==> config.mk <==
export PLATFORM = asap7
export DESIGN_NAME = video_decode
export DESIGN_NICKNAME = d
export VERILOG_FILES = /design/src/rtl/video_pkg.sv /design/src/rtl/video_decode_fifo.sv /design/src/rtl/video_decode.sv
export SDC_FILE = /design/constraint.sdc
export NUM_CORES = 1
export LEC_CHECK = 0
export ABC_AREA = 1
export BUFFER_PORTS_ARGS = -buffer_cell BUFx2_ASAP7_75t_R
export CORE_AREA = 1.5 1.5 25.5 25.7
export CORNER = TC
export DETAILED_ROUTE_END_ITERATION = 12
export DIE_AREA = 0 0 27 27.2
export PLACE_DENSITY_LB_ADDON = 0.05
export SLEW_MARGIN = 40
export SYNTH_ARGS = -nofsm -noshare
export SYNTH_HDL_FRONTEND = slang
export SYNTH_SLANG_ARGS = --single-unit
==> constraint.sdc <==
# times in ps, capacitances in fF
create_clock -name CLK_6MB -period 786 [get_ports CLK_6MB]
set_clock_uncertainty 20 [all_clocks]
set_input_delay 0 -clock CLK_6MB [delete_from_list [all_inputs] [get_ports CLK_6MB]]
set_output_delay 0 -clock CLK_6MB [all_outputs]
set_load 1 [all_outputs]
==> src/rtl/video_pkg.sv <==
// Shared types and the DAC-word decode used by the video_decode block and its FIFO.
package video_pkg;

   localparam int LINE_CLKS = 384;

   typedef struct packed {
      logic [15:0] pc;
      logic        shadow;
      logic [8:0]  x;
      logic [8:0]  y;
      logic        eol;
   } px_t;

   localparam int PX_W = $bits(px_t);

   typedef struct packed {
      logic [15:0] pc;
      logic        shadow;
      logic        mismatch;
   } dec_t;

   // R carries the authoritative SHADOW and PC[15]; G and B copies only feed the mismatch flag.
   function automatic dec_t pc_decode(input logic [6:0] r, input logic [6:0] g, input logic [6:0] b);
      dec_t d;
      d.pc       = {r[0], r[1], g[1], b[1], r[5:2], g[5:2], b[5:2]};
      d.shadow   = r[6];
      d.mismatch = (g[6] != r[6]) || (b[6] != r[6]) || (g[0] != r[0]) || (b[0] != r[0]);
      return d;
   endfunction

endpackage

==> src/rtl/video_decode_fifo.sv <==
// Power-of-two pixel FIFO; head is read straight from the storage registers.
module video_decode_fifo
   import video_pkg::*;
#(
   parameter int DEPTH = 4
) (
   input  logic            i_clk,
   input  logic            i_rst,
   input  logic            i_push,
   input  logic [PX_W-1:0] i_data,
   input  logic            i_pop,
   output logic [PX_W-1:0] o_head,
   output logic            o_full,
   output logic            o_empty
);

   localparam int AW = $clog2(DEPTH);
   localparam logic [AW:0] CNT_FULL = (AW + 1)'(DEPTH);

   logic [PX_W-1:0] r_mem [DEPTH];
   logic [AW-1:0]   r_wr;
   logic [AW-1:0]   r_rd;
   logic [AW:0]     r_cnt;
   logic            w_do_push;
   logic            w_do_pop;

   assign o_full    = (r_cnt == CNT_FULL);
   assign o_empty   = (r_cnt == '0);
   assign o_head    = r_mem[r_rd];
   assign w_do_pop  = i_pop && !o_empty;
   // When full, a same-cycle pop frees the head slot that the write pointer targets.
   assign w_do_push = i_push && (!o_full || w_do_pop);

   always_ff @(posedge i_clk or posedge i_rst) begin
      if (i_rst) begin
         for (int i = 0; i < DEPTH; i++) r_mem[i] <= '0;
         r_wr  <= '0;
         r_rd  <= '0;
         r_cnt <= '0;
      end else begin
         if (w_do_push) begin
            r_mem[r_wr] <= i_data;
            r_wr        <= r_wr + 1'b1;
         end
         if (w_do_pop) r_rd <= r_rd + 1'b1;
         case ({w_do_push, w_do_pop})
            2'b10:   r_cnt <= r_cnt + 1'b1;
            2'b01:   r_cnt <= r_cnt - 1'b1;
            default: ;
         endcase
      end
   end

endmodule

==> src/rtl/video_decode.sv <==
// Rebuilds palette words from the registered DAC outputs and streams tagged pixels out.
module video_decode
   import video_pkg::*;
#(
   parameter int FIFO_DEPTH = 4,
   parameter int VBL_MIN    = 400
) (
   input  logic        CLK_6MB,
   input  logic        RESET,
   input  logic        nBNKB,
   input  logic [6:0]  VIDEO_R,
   input  logic [6:0]  VIDEO_G,
   input  logic [6:0]  VIDEO_B,
   output logic        PX_VALID,
   input  logic        PX_READY,
   output logic [15:0] PX_DATA,
   output logic        PX_SHADOW,
   output logic [8:0]  PX_X,
   output logic [8:0]  PX_Y,
   output logic        PX_EOL,
   output logic        ERR_ENC,
   output logic        ERR_OVF
);

   // PX_VALID/PX_READY: a pixel transfers on a rising edge where both are high; until then
   // PX_VALID stays high and the head fields hold steady. PX_VALID never depends on PX_READY.

   localparam int RUN_W = $clog2(VBL_MIN + 1);
   localparam logic [RUN_W-1:0] RUN_MAX = RUN_W'(VBL_MIN);

   logic             r_bnk_d;
   logic             r_primed;
   logic             r_armed;
   logic             r_skid_vld;
   px_t              r_skid;
   logic [8:0]       r_x;
   logic [8:0]       r_y;
   logic [RUN_W-1:0] r_run;
   logic             r_err_enc;
   logic             r_err_ovf;

   dec_t w_dec;
   logic w_active;
   logic w_blank;
   logic w_full;
   logic w_empty;
   px_t  w_push_px;
   px_t  w_head;

   always_comb begin
      w_dec     = pc_decode(VIDEO_R, VIDEO_G, VIDEO_B);
      // r_primed ignores the stale bnk_d level left over from reset.
      w_active  = r_primed && r_bnk_d;
      w_blank   = r_primed && !r_bnk_d;
      w_push_px = r_skid;
      w_push_px.eol = !r_bnk_d;
   end

   always_ff @(posedge CLK_6MB or posedge RESET) begin
      if (RESET) begin
         r_bnk_d    <= 1'b0;
         r_primed   <= 1'b0;
         r_armed    <= 1'b0;
         r_skid_vld <= 1'b0;
         r_skid     <= '0;
         r_x        <= '0;
         r_y        <= '0;
         r_run      <= '0;
         r_err_enc  <= 1'b0;
         r_err_ovf  <= 1'b0;
      end else begin
         r_bnk_d  <= nBNKB;
         r_primed <= 1'b1;
         if (w_blank) begin
            r_armed    <= 1'b1;
            r_x        <= '0;
            r_skid_vld <= 1'b0;
            if (|{VIDEO_R, VIDEO_G, VIDEO_B}) r_err_enc <= 1'b1;
            if (r_run != RUN_MAX) r_run <= r_run + 1'b1;
            if (r_run >= RUN_MAX - 1'b1) r_y <= '0;
            else if (r_skid_vld)         r_y <= r_y + 9'd1;
         end else if (w_active) begin
            r_run <= '0;
            if (w_dec.mismatch) r_err_enc <= 1'b1;
            // Mid-line samples after reset are dropped until a real blank arms the line.
            if (r_armed) begin
               r_skid_vld <= 1'b1;
               r_skid     <= '{pc: w_dec.pc, shadow: w_dec.shadow, x: r_x, y: r_y, eol: 1'b0};
               if (r_x != 9'd511) r_x <= r_x + 9'd1;
            end
         end
         if (r_skid_vld && w_full && !PX_READY) r_err_ovf <= 1'b1;
      end
   end

   video_decode_fifo #(
      .DEPTH (FIFO_DEPTH)
   ) u_fifo (
      .i_clk   (CLK_6MB),
      .i_rst   (RESET),
      .i_push  (r_skid_vld),
      .i_data  (w_push_px),
      .i_pop   (PX_READY),
      .o_head  (w_head),
      .o_full  (w_full),
      .o_empty (w_empty)
   );

   assign PX_VALID  = !w_empty;
   assign PX_DATA   = w_head.pc;
   assign PX_SHADOW = w_head.shadow;
   assign PX_X      = w_head.x;
   assign PX_Y      = w_head.y;
   assign PX_EOL    = w_head.eol;
   assign ERR_ENC   = r_err_enc;
   assign ERR_OVF   = r_err_ovf;

endmodule

==> impl_metrics.csv, run 1 <==
group,metric,value,unit
status,status,"finished clean",
grt,grt_overflow,0,
yosys,ys_seq_area_frac,0.488,
grt,grt_pass1_wl,6130,µm
grt,track_usage,0.0654,
clock_tree,cts_buffer_depth,3,
setup_path,crit_fanout,16,
cells_and_area,drive_above_1_share,0.206,
hold_path,hold_path_class,"in -> reg",
sta,setup_slack,289,ps
clock_tree,cts_made_buffers,16,
clock_tree,htreeDepth,1,
cells_and_area,final_area,202,µm²
drt,drtAntennaViolNets,0,
job,drv_cap,0,
floorplanning,ios,64,
placement,dp_slack,276,ps
power_and_ir_drop,power_leakage,137,nW
clock_tree,path_clk_slew,17,ps
setup_path,endpoint_kind,"flip-flop",
sta,drv_slew,0,
sta,hold_violations,0,
floorplanning,fp.coreArea,576,µm²
yosys,yosysMostFrequentCell,"AO21x1",
sta,finalCritPeriodShare,0.632,
yosys,async_flop_share,1.00,
cells_and_area,diodes,0,
setup_path,max_stage_delay,99,ps
placement,dpl.hpwl,2480,µm
floorplanning,num_rows,89,
yosys,synth-seq-cells,219,
sta,relSlewSlack,0.438,
yosys,synth_flop_cell,"DFFASRHQNx1",
setup_path,worst-path-buf-inv,2,
yosys,synthTopCellsByCount,"258 x AO21x1, 219 x DFFASRHQNx1, 154 x INVx1, 129 x OAI21x1, 123 x NAND2x1",
power_and_ir_drop,p_per_area,6970,nW/µm²
setup_path,critPathSlowestCell,"AO21x1",
cells_and_area,syn_to_final_growth,19.0,%
setup_path,path_depth,6,
clock_tree,cts_tree,"built",
sta,tns,0,ps
placement,numPortBuffers,63,
cells_and_area,fin_nets,1576,
yosys,yosys-top-cells-area,"DFFASRHQNx1 49%, AO21x1 13%, OAI21x1 8.9%, NAND2x1 6.3%, NOR2x1 4.7%",
grt,grt_max_degree,88,
drt,wl,3960,µm
sta,period_needed,497,ps
yosys,synth_area_per_cell,0.142,µm²
yosys,netlist_instances,1197,
drt,drt_iter0_markers,162,
clock_tree,worstSkewPairLatency,85,ps
yosys,synth_top_area_frac,0.488,
hold_path,min_path_cells,7,
yosys,netlist_area,170,µm²
clock_tree,cts_num_sinks,219,
sta,rsz0062_at_grt,"no",
clock_tree,cts_root_buf,"BUFx8",
floorplanning,dieHeight,27.2,µm
sta,tightestPinTransition,180,ps
sta,setup_viol,0,
grt,grt_pass1_vias,10600,
power_and_ir_drop,ir_drop,0.00166,V
setup_path,crit_type,"reg -> reg",
yosys,yosysUniqueCellTypes,29,
drt,viasPerCell,6.46,
drt,remaining_drc_errors,0,
drt,drt-pass1-iter-count,3,
floorplanning,dieArea,734,µm²
floorplanning,initial_core_util,0.295,
power_and_ir_drop,power,1.41,mW
yosys,yosysWarnings,1,
placement,dpl_cell_area,184,µm²
setup_path,reg2regPathDepth,6,
setup_path,crit_required,825,ps
sta,max_freq,2010,MHz
yosys,synth_top_cell_by_area,"DFFASRHQNx1",
setup_path,path_delay_family,"buffers and inverters",
drt,num_vias,11200,
setup_path,crit_path_start_kind,"flip-flop",
drt,routedWlPerCell,2.28,µm
placement,globalplace.congestion,0.521,
setup_path,path_cells,"INVx1 > NOR2x1 > INVx1 > AO21x1 > NOR2x1 > AOI21x1",
setup_path,cp.arrival,536,ps
floorplanning,die_w,27,µm
[area by class of cell]
type,count,area (µm²)
Fill cell,2797,374
Sequential cell,219,83.0
Multi-Input combinational cell,722,71.6
Timing Repair Buffer,217,19.3
Tie cell,220,9.62
Inverter,155,6.85
Clock buffer,24,6.12
Tap cell,178,5.19
Clock inverter,3,0.467
[metal layers]
layer / vias to the layer above / routed length, µm / part of all wire / track usage
M3: 295 / 1930 / 0.49 / 0.135
M6: 0 / 0 / 0 / 0
M4: 63 / 155 / 0.039 / 0.0114
M1: 4285 / - / - / -
M2: 6579 / 1770 / 0.45 / 0.161
M7: - / 0 / 0 / 0
M5: 0 / 95 / 0.024 / 0.0107
[timing repair]
action                                 4_1_cts  5_1_grt
hold buffers                               122        1
setup buffers                                0        0
endpoints found under the hold margin       82        6
setup endpoints to repair                    0        0
[path summary, 6_finish.rpt]
check                               startpoint                      endpoint  slack, ps
setup / recovery             r_bnk_d$_DFF_PP0_            r_y[3]$_DFFE_PP0P_        289
hold / removal                      VIDEO_R[2]        r_skid[28]$_DFFE_PP0P_          5
setup reg to reg             r_bnk_d$_DFF_PP0_            r_y[3]$_DFFE_PP0P_        289
hold reg to reg            r_armed$_DFFE_PP0P_           r_armed$_DFFE_PP0P_         37
max in group asynchronous                RESET  u_fifo.r_mem[61]$_DFFE_PP0P_        620
min in group asynchronous                RESET  u_fifo.r_mem[77]$_DFFE_PP0P_         11
[power breakdown]
group	internal, mW	switching (mW)	leakage (nW)
combinational	0.307	0.364	92.5
sequential	0.378	0.0679	34.5
clock	0.164	0.128	9.78
[state kept, by name, indices dropped and copies added (netlist names)]
signal        flops
r_run             9
r_y               9
r_armed           1
u_fifo.r_wr       2
r_skid           35
r_skid_vld        1
r_primed          1
r_bnk_d           1
u_fifo.r_cnt      3
u_fifo.r_mem    144
u_fifo.r_rd       2
ERR_ENC           1
ERR_OVF           1
r_x               9
[through the flow]
step	cells	utilization	hold WS (ps)
after floorplan	1416	-	-30.4
after global placement	1569	0.317	-14.2
after detailed placement	1578	0.319	-14.4
after CTS	1727	0.346	0.883
after global routing	1738	0.351	2.37
final	1738	0.351	4.78
[logic make-up (layout without fill, tap and decap cells)]
logic type / after synthesis / after routing / share of synthesized area
AO/OA/AOI/OAI: 416 / 416 / 0.241
AND/OR/NAND/NOR: 288 / 288 / 0.164
buffers and inverters: 255 / 399 / 0.0900
flip-flops: 219 / 219 / 0.488
XOR/XNOR: 18 / 18 / 0.0170
other: 1 / 220 / 0.000257
[worst min-delay path, stage by stage]
cell	delay [ps]
BUFx2	15
BUFx2	17
BUFx2	17
BUFx2	17
BUFx2	20
AO21x1	21
BUFx2	18
[cells in the final DEF (no fill, tap or decap), types with 2 or more instances in the layout]
| cell | n |
|---|---|
| XOR2x2 | 16 |
| BUFx10 | 7 |
| BUFx12 | 7 |
| BUFx12f | 2 |
| OAI21x1 | 129 |
| INVx3 | 2 |
| AOI21x1 | 14 |
| OR4x1 | 5 |
| NOR2x2 | 2 |
| INVx1 | 152 |
| XNOR2x2 | 2 |
| BUFx16f | 15 |
| NAND2x2 | 35 |
| TIEHIx1 | 220 |
| INVx2 | 2 |
| BUFx3 | 5 |
| DFFASRHQNx1 | 219 |
| BUFx8 | 6 |
| NAND2x1 | 123 |
| AO22x1 | 5 |
| NOR3x1 | 3 |
| AO21x1 | 258 |
| NAND3x1 | 2 |
| OR3x1 | 6 |
| NOR2x1 | 92 |
| BUFx6f | 8 |
| BUFx4f | 2 |
| AND2x2 | 9 |
| OA21x2 | 10 |
| AND3x1 | 8 |
| BUFx2 | 187 |
Power figures use the tool's default switching activity.
==> run 2: changes to the inputs <==
Clock period 786 ps to 410 ps, I/O delays scaled along.
==> run 2 against run 1 <==
  * Worst setup slack got worse by 240 ps
  * Design area shrank 0.98%
  * Non-clock buffer count up 6
  * Largest power group unchanged
  * Highest routed layer unchanged
==> impl_metrics.csv, run 2 (synthesized netlist as in run 1, its figures left out) <==
group,metric,value,unit
setup_path,crit_type,"reg -> reg",
status,status,"finished clean",
floorplanning,initial_core_util,0.295,
power_and_ir_drop,ir_drop,0.00411,V
floorplanning,dieArea,734,µm²
grt,grt_pass1_wl,5970,µm
drt,drt_iter0_markers,206,
power_and_ir_drop,comb_power_share,0.477,
drt,drt-pass1-iter-count,4,
placement,dpl_cell_area,185,µm²
sta,finalCritPeriodShare,0.877,
drt,route.m3.wl,1900,µm
cells_and_area,fin_nets,1581,
power_and_ir_drop,switchingPower,1.05,mW
drt,wl_m4,161,µm
grt,grt_overflow,0,
setup_path,cp.arrival,398,ps
setup_path,reg2regPathDepth,8,
grt,grt_pass1_vias,10400,
cells_and_area,reg_top3,"u_fifo.r_mem (144), r_skid (35)",
sta,setup_slack,50.5,ps
clock_tree,worstSkewPairLatency,84,ps
clock_tree,cts_num_sinks,219,
floorplanning,dieHeight,27.2,µm
grt,grt_max_degree,87,
power_and_ir_drop,p_per_area,13000,nW/µm²
hold_path,hold_path_class,"in -> reg",
placement,numPortBuffers,63,
power_and_ir_drop,swShare,0.404,
floorplanning,fp.coreArea,576,µm²
drt,num_vias,11100,
clock_tree,cts_root_buf,"BUFx8",
cells_and_area,regMostFlops,"u_fifo.r_mem",
setup_path,crit_required,449,ps
cells_and_area,mostFrequentLayoutCells,"258 x AO21x1, 220 x TIEHIx1, 219 x DFFASRHQNx1",
cells_and_area,syn_to_final_growth,17.8,%
grt,track_usage,0.0638,
clock_tree,cts_tree,"built",
sta,max_freq,2780,MHz
clock_tree,htreeDepth,1,
power_and_ir_drop,pwr-share-clk,0.195,
setup_path,reg2reg_to,"u_fifo.r_mem[3]$_DFFE_PP0P_",
drt,top_layer,"M5",
placement,globalplace.congestion,0.526,
floorplanning,die_w,27,µm
setup_path,endpoint_kind,"flip-flop",
job,drv_cap,0,
drt,wl,3880,µm
floorplanning,ios,64,
hold_path,hold_start,"VIDEO_R[1]",
drt,m2Wirelength,1740,µm
sta,relSlewSlack,0.586,
setup_path,r2r_setup_slack,50,ps
setup_path,rr_startpoint,"u_fifo.r_cnt[1]$_DFFE_PP0P_",
drt,drtAntennaViolNets,0,
setup_path,crit_end,"u_fifo.r_mem[3]$_DFFE_PP0P_",
cells_and_area,final_common_cell,"AO21x1",
clock_tree,cts_buffer_depth,3,
cells_and_area,drive_above_1_share,0.208,
cells_and_area,diodes,0,
setup_path,crit_path_start_kind,"flip-flop",
power_and_ir_drop,p_seq_frac,0.328,
sta,drv_slew,0,
sta,setup_viol,0,
sta,hold_slack,6.33,ps
power_and_ir_drop,power_leakage,133,nW
placement,dp_slack,51.3,ps
setup_path,cp-startpoint,"u_fifo.r_cnt[1]$_DFFE_PP0P_",
sta,tightestPinTransition,133,ps
drt,viasPerCell,6.36,
clock_tree,cts_made_buffers,15,
floorplanning,num_rows,89,
setup_path,crit_fanout,22,
sta,hold_violations,0,
clock_tree,path_clk_slew,16,ps
placement,dpl.hpwl,2420,µm
power_and_ir_drop,p_int,1.55,mW
sta,period_needed,360,ps
sta,tns,0,ps
cells_and_area,largest_reg_flops,144,
drt,routedWlPerCell,2.23,µm
drt,remaining_drc_errors,0,
sta,rsz0062_at_grt,"no",
cells_and_area,final_area,200,µm²
## run 2: changes by cell type in the layout (fill, tap and decap cells not counted), moves of 3 or more
cell,change
BUFx3,+15
BUFx2,+3
BUFx10,-5
BUFx6f,+5
BUFx12,-7
## run 2: stage by stage
| step | cells | power, mW | util |
|---|---|---|---|
| after global routing | 1741 | 2.74 | 0.348 |
| after global placement | 1591 | 2.11 | 0.321 |
| after detailed placement | 1591 | 2.11 | 0.321 |
| final | 1741 | 2.61 | 0.348 |
| after CTS | 1738 | 2.65 | 0.346 |
| after floorplan | 1416 | 1.87 | - |
## run 2: what timing repair did
action	in CTS	in global routing
setup buffers	0	0
hold buffers	123	1
hold endpoints to repair	113	4
## run 2: cell type report
class,instances,area (µm²)
Inverter,155,6.88
Multi-Input combinational cell,722,71.6
Tap cell,178,5.19
Tie cell,220,9.62
Timing Repair Buffer,223,18.3
Clock buffer,24,5.57
Fill cell,2822,376
Sequential cell,219,83.0
## run 2: per-layer routing
layer | global-route usage | vias up
M1 | - | 4293
M2 | 0.157 | 6448
M3 | 0.131 | 277
M4 | 0.0102 | 63
M5 | 0.0113 | 0
M6 | 0 | 0
M7 | 0 | -
## run 2: worst max-delay path, stage by stage, from the launching register on
cell,delay [ps]
DFFASRHQNx1,76
NAND2x1,21
OR3x1,42
NAND2x2,26
NOR2x2,24
NAND2x2,41
BUFx10,48
NAND2x1,17
OAI21x1,10
## run 2: power by group through the flow
stage	Combinational, mW	Clock [mW]	Sequential [mW]
final	1.24	0.508	0.855
after global routing	1.33	0.540	0.869
after floorplan	1.05	0	0.823
after CTS	1.27	0.522	0.858
after global placement	1.24	0	0.870
after detailed placement	1.24	0	0.869
## run 2: worst min path at each step
stage,cells past startpoint,slack [ps],to
5_1_grt,7,2,r_skid[33]$_DFFE_PP0P_
3_3_place_gp,1,-14,r_bnk_d$_DFF_PP0_
3_5_place_dp,1,-15,r_bnk_d$_DFF_PP0_
6_report,7,6,r_skid[34]$_DFFE_PP0P_
2_1_floorplan,0,-30,r_bnk_d$_DFF_PP0_
4_1_cts,7,0.7,r_skid[34]$_DFFE_PP0P_
==> run 3: changes to the inputs <==
Settings changed: ABC_AREA 1 to 0, CORE_AREA 1.5 1.5 25.5 25.7 to 1.5 1.5 25.2 25.4, DIE_AREA 0 0 27 27.2 to 0 0 26.7 26.9, SETUP_SLACK_MARGIN set to 15.0, SYNTH_HIERARCHICAL set to 1, SYNTH_MINIMUM_KEEP_SIZE set to 0.
==> run 3 against run 2 <==
  * Area after synthesis shrank 2.0%
  * Critical endpoint is now PX_Y[8]
  * Sequential share of layout area grew 0.94 points
  * Hold slack lost 0.53 ps
==> impl_metrics.csv, run 3 <==
group,metric,value,unit
hold_path,hold_path_class,"in -> reg",
yosys,ys_seq_area_frac,0.498,
clock_tree,cts_root_buf,"BUFx8",
grt,grt_pass1_wl,6330,µm
power_and_ir_drop,ir_drop,0.00460,V
cells_and_area,final_area,196,µm²
grt,grt_max_degree,79,
grt,grt_overflow,0,
setup_path,endpoint_kind,"output pin",
sta,tns,0,ps
yosys,netlist_instances,1197,
cells_and_area,final_common_cell,"TIEHIx1",
drt,viasPerCell,6.84,
yosys,yosysUniqueCellTypes,39,
cells_and_area,fillers,2789,
cells_and_area,syn_to_final_growth,17.5,%
cells_and_area,multi_input_area,66.3,µm²
floorplanning,die_w,26.7,µm
drt,m2Wirelength,1930,µm
sta,hold_violations,0,
cells_and_area,diodes,0,
clock_tree,htreeDepth,1,
status,status,"finished clean",
setup_path,cp.arrival,346,ps
clock_tree,cts_num_sinks,219,
yosys,synth_top_cell_by_area,"DFFASRHQNx1",
clock_tree,worstSkewPairLatency,83,ps
drt,remaining_drc_errors,0,
sta,hold_slack,5.80,ps
cells_and_area,seq_area,83.0,µm²
placement,dp.cells,1604,
clock_tree,cts_buffer_depth,3,
setup_path,crit_path_start_kind,"flip-flop",
placement,dpl_cell_area,181,µm²
yosys,synth_area_per_cell,0.139,µm²
cells_and_area,largest_reg_flops,144,
yosys,synth_top_area_frac,0.498,
sta,rsz0062_at_grt,"no",
setup_path,crit_type,"reg -> out",
job,drv_cap,0,
clock_tree,cts_made_buffers,15,
setup_path,crit_fanout,44,
floorplanning,initial_core_util,0.297,
floorplanning,ios,64,
sta,period_needed,366,ps
yosys,yosysMostFrequentCell,"DFFASRHQNx1",
cells_and_area,mostFrequentLayoutCells,"220 x TIEHIx1, 219 x DFFASRHQNx1, 201 x INVx1",
drt,wl,4280,µm
sta,drv_slew,0,
drt,routedWlPerCell,2.47,µm
hold_path,min_path_cells,7,
cells_and_area,reg_top3,"u_fifo/r_mem (144), r_skid (35)",
sta,relSlewSlack,0.473,
sta,tightestPinTransition,168,ps
placement,globalplace.congestion,0.528,
sta,setup_viol,0,
cells_and_area,fin_nets,1576,
power_and_ir_drop,power_leakage,134,nW
floorplanning,fp.coreArea,562,µm²
yosys,synth-seq-cells,219,
drt,drtAntennaViolNets,0,
cells_and_area,postLayoutCoreUtil,0.348,
cells_and_area,drive_above_1_share,0.330,
floorplanning,num_rows,88,
yosys,netlist_area,167,µm²
sta,setup_slack,43.7,ps
floorplanning,dieHeight,26.9,µm
sta,finalCritPeriodShare,0.894,
clock_tree,path_clk_slew,15,ps
drt,wl_m4,247,µm
power_and_ir_drop,p_per_area,15700,nW/µm²
yosys,synthTopCellsByCount,"219 x DFFASRHQNx1, 203 x INVx1, 184 x OA21x2, 153 x AO21x1, 87 x OR3x1",
power_and_ir_drop,power,3.08,mW
cells_and_area,final_cells,1735,
grt,grt_pass1_vias,10600,
cells_and_area,regMostFlops,"u_fifo/r_mem",
floorplanning,dieArea,718,µm²
yosys,async_flop_share,1.00,
grt,track_usage,0.0705,
yosys,yosysWarnings,33,
drt,route.m3.wl,2020,µm
drt,num_vias,11900,
drt,drt_iter0_markers,250,
sta,max_freq,2730,MHz
drt,drt-pass1-iter-count,4,
placement,dpl.hpwl,2520,µm
clock_tree,cts_tree,"built",
setup_path,reg2regPathDepth,5,
placement,numPortBuffers,63,
placement,dp_slack,75.1,ps
yosys,yosys-top-cells-area,"DFFASRHQNx1 50%, OA21x2 11%, AO21x1 8.0%, INVx1 5.3%, OR3x1 4.6%",
setup_path,crit_required,390,ps
yosys,synth_flop_cell,"DFFASRHQNx1",
-- run 3: cell types whose count changed after synthesis, sizes merged, moves of 52 or more --
cell	before	now
NOR2	94	42
AO21	258	153
OAI21	129	16
OA21	10	184
INV	155	207
OR3	6	88
NAND2	158	61
-- run 3: power by group --
part / switching [mW] / total (mW) / leakage, nW / internal (mW)
logic: 0.689 / 1.46 / 85.2 / 0.774
clock network: 0.238 / 0.535 / 9.09 / 0.298
registers: 0.132 / 1.08 / 40.2 / 0.953
total: 1.06 / 3.08 / 134 / 2.03
-- run 3: cell type report --
cell class	count	area share
flip-flops and latches	219	0.424
multi-input cells	687	0.338
repair buffers	201	0.0847
tie cells	220	0.0491
inverters	207	0.0471
clock buffers	24	0.0299
well taps	176	0.0262
clock inverters	1	0.000596
-- run 3: critical path, cell delays in order, from the launching register on --
cell and delay, ps:
DFFASRHQNx1 66, BUFx6f 39, BUFx24 44, NAND2x1 13
OA211x2 36, AO21x1 24, BUFx2 21
-- run 3: timing repair --
action,4_1_cts,5_1_grt
hold buffers,100,3
setup buffers,0,0
hold endpoints to repair,129,9
-- run 3: final timing paths --
check	startpoint	to	slack (ps)
max	u_fifo/r_rd[0]$_DFFE_PP0P_	PX_Y[8]	44
min	VIDEO_R[1]	r_skid[34]$_DFFE_PP0P_	6
max reg2reg	u_fifo/r_cnt[2]$_DFFE_PP0P_	u_fifo/r_mem[41]$_DFFE_PP0P_	68
min reg2reg	r_x[8]$_DFFE_PP0P_	r_x[8]$_DFFE_PP0P_	40
max in group asynchronous	RESET	r_x[0]$_DFFE_PP0P_	266
min in group asynchronous	RESET	ERR_ENC$_DFFE_PP0P_	6
-- run 3: metal layers --
layer | GRT usage | vias up | part of all wire
M2 | 0.182 | 6938 | 0.45
M4 | 0.0134 | 74 | 0.058
M7 | 0 | - | 0
M3 | 0.138 | 437 | 0.47
M1 | - | 4413 | -
M5 | 0.0110 | 0 | 0.018
M6 | 0 | 0 | 0
-- run 3: logic make-up after synthesis --
logic type,count (synthesis),synth area share
other,2,0.000525
buffers and inverters,289,0.104
flip-flops,219,0.498
AO/OA/AOI/OAI,406,0.242
XOR/XNOR,7,0.00682
AND/OR/NAND/NOR,274,0.149
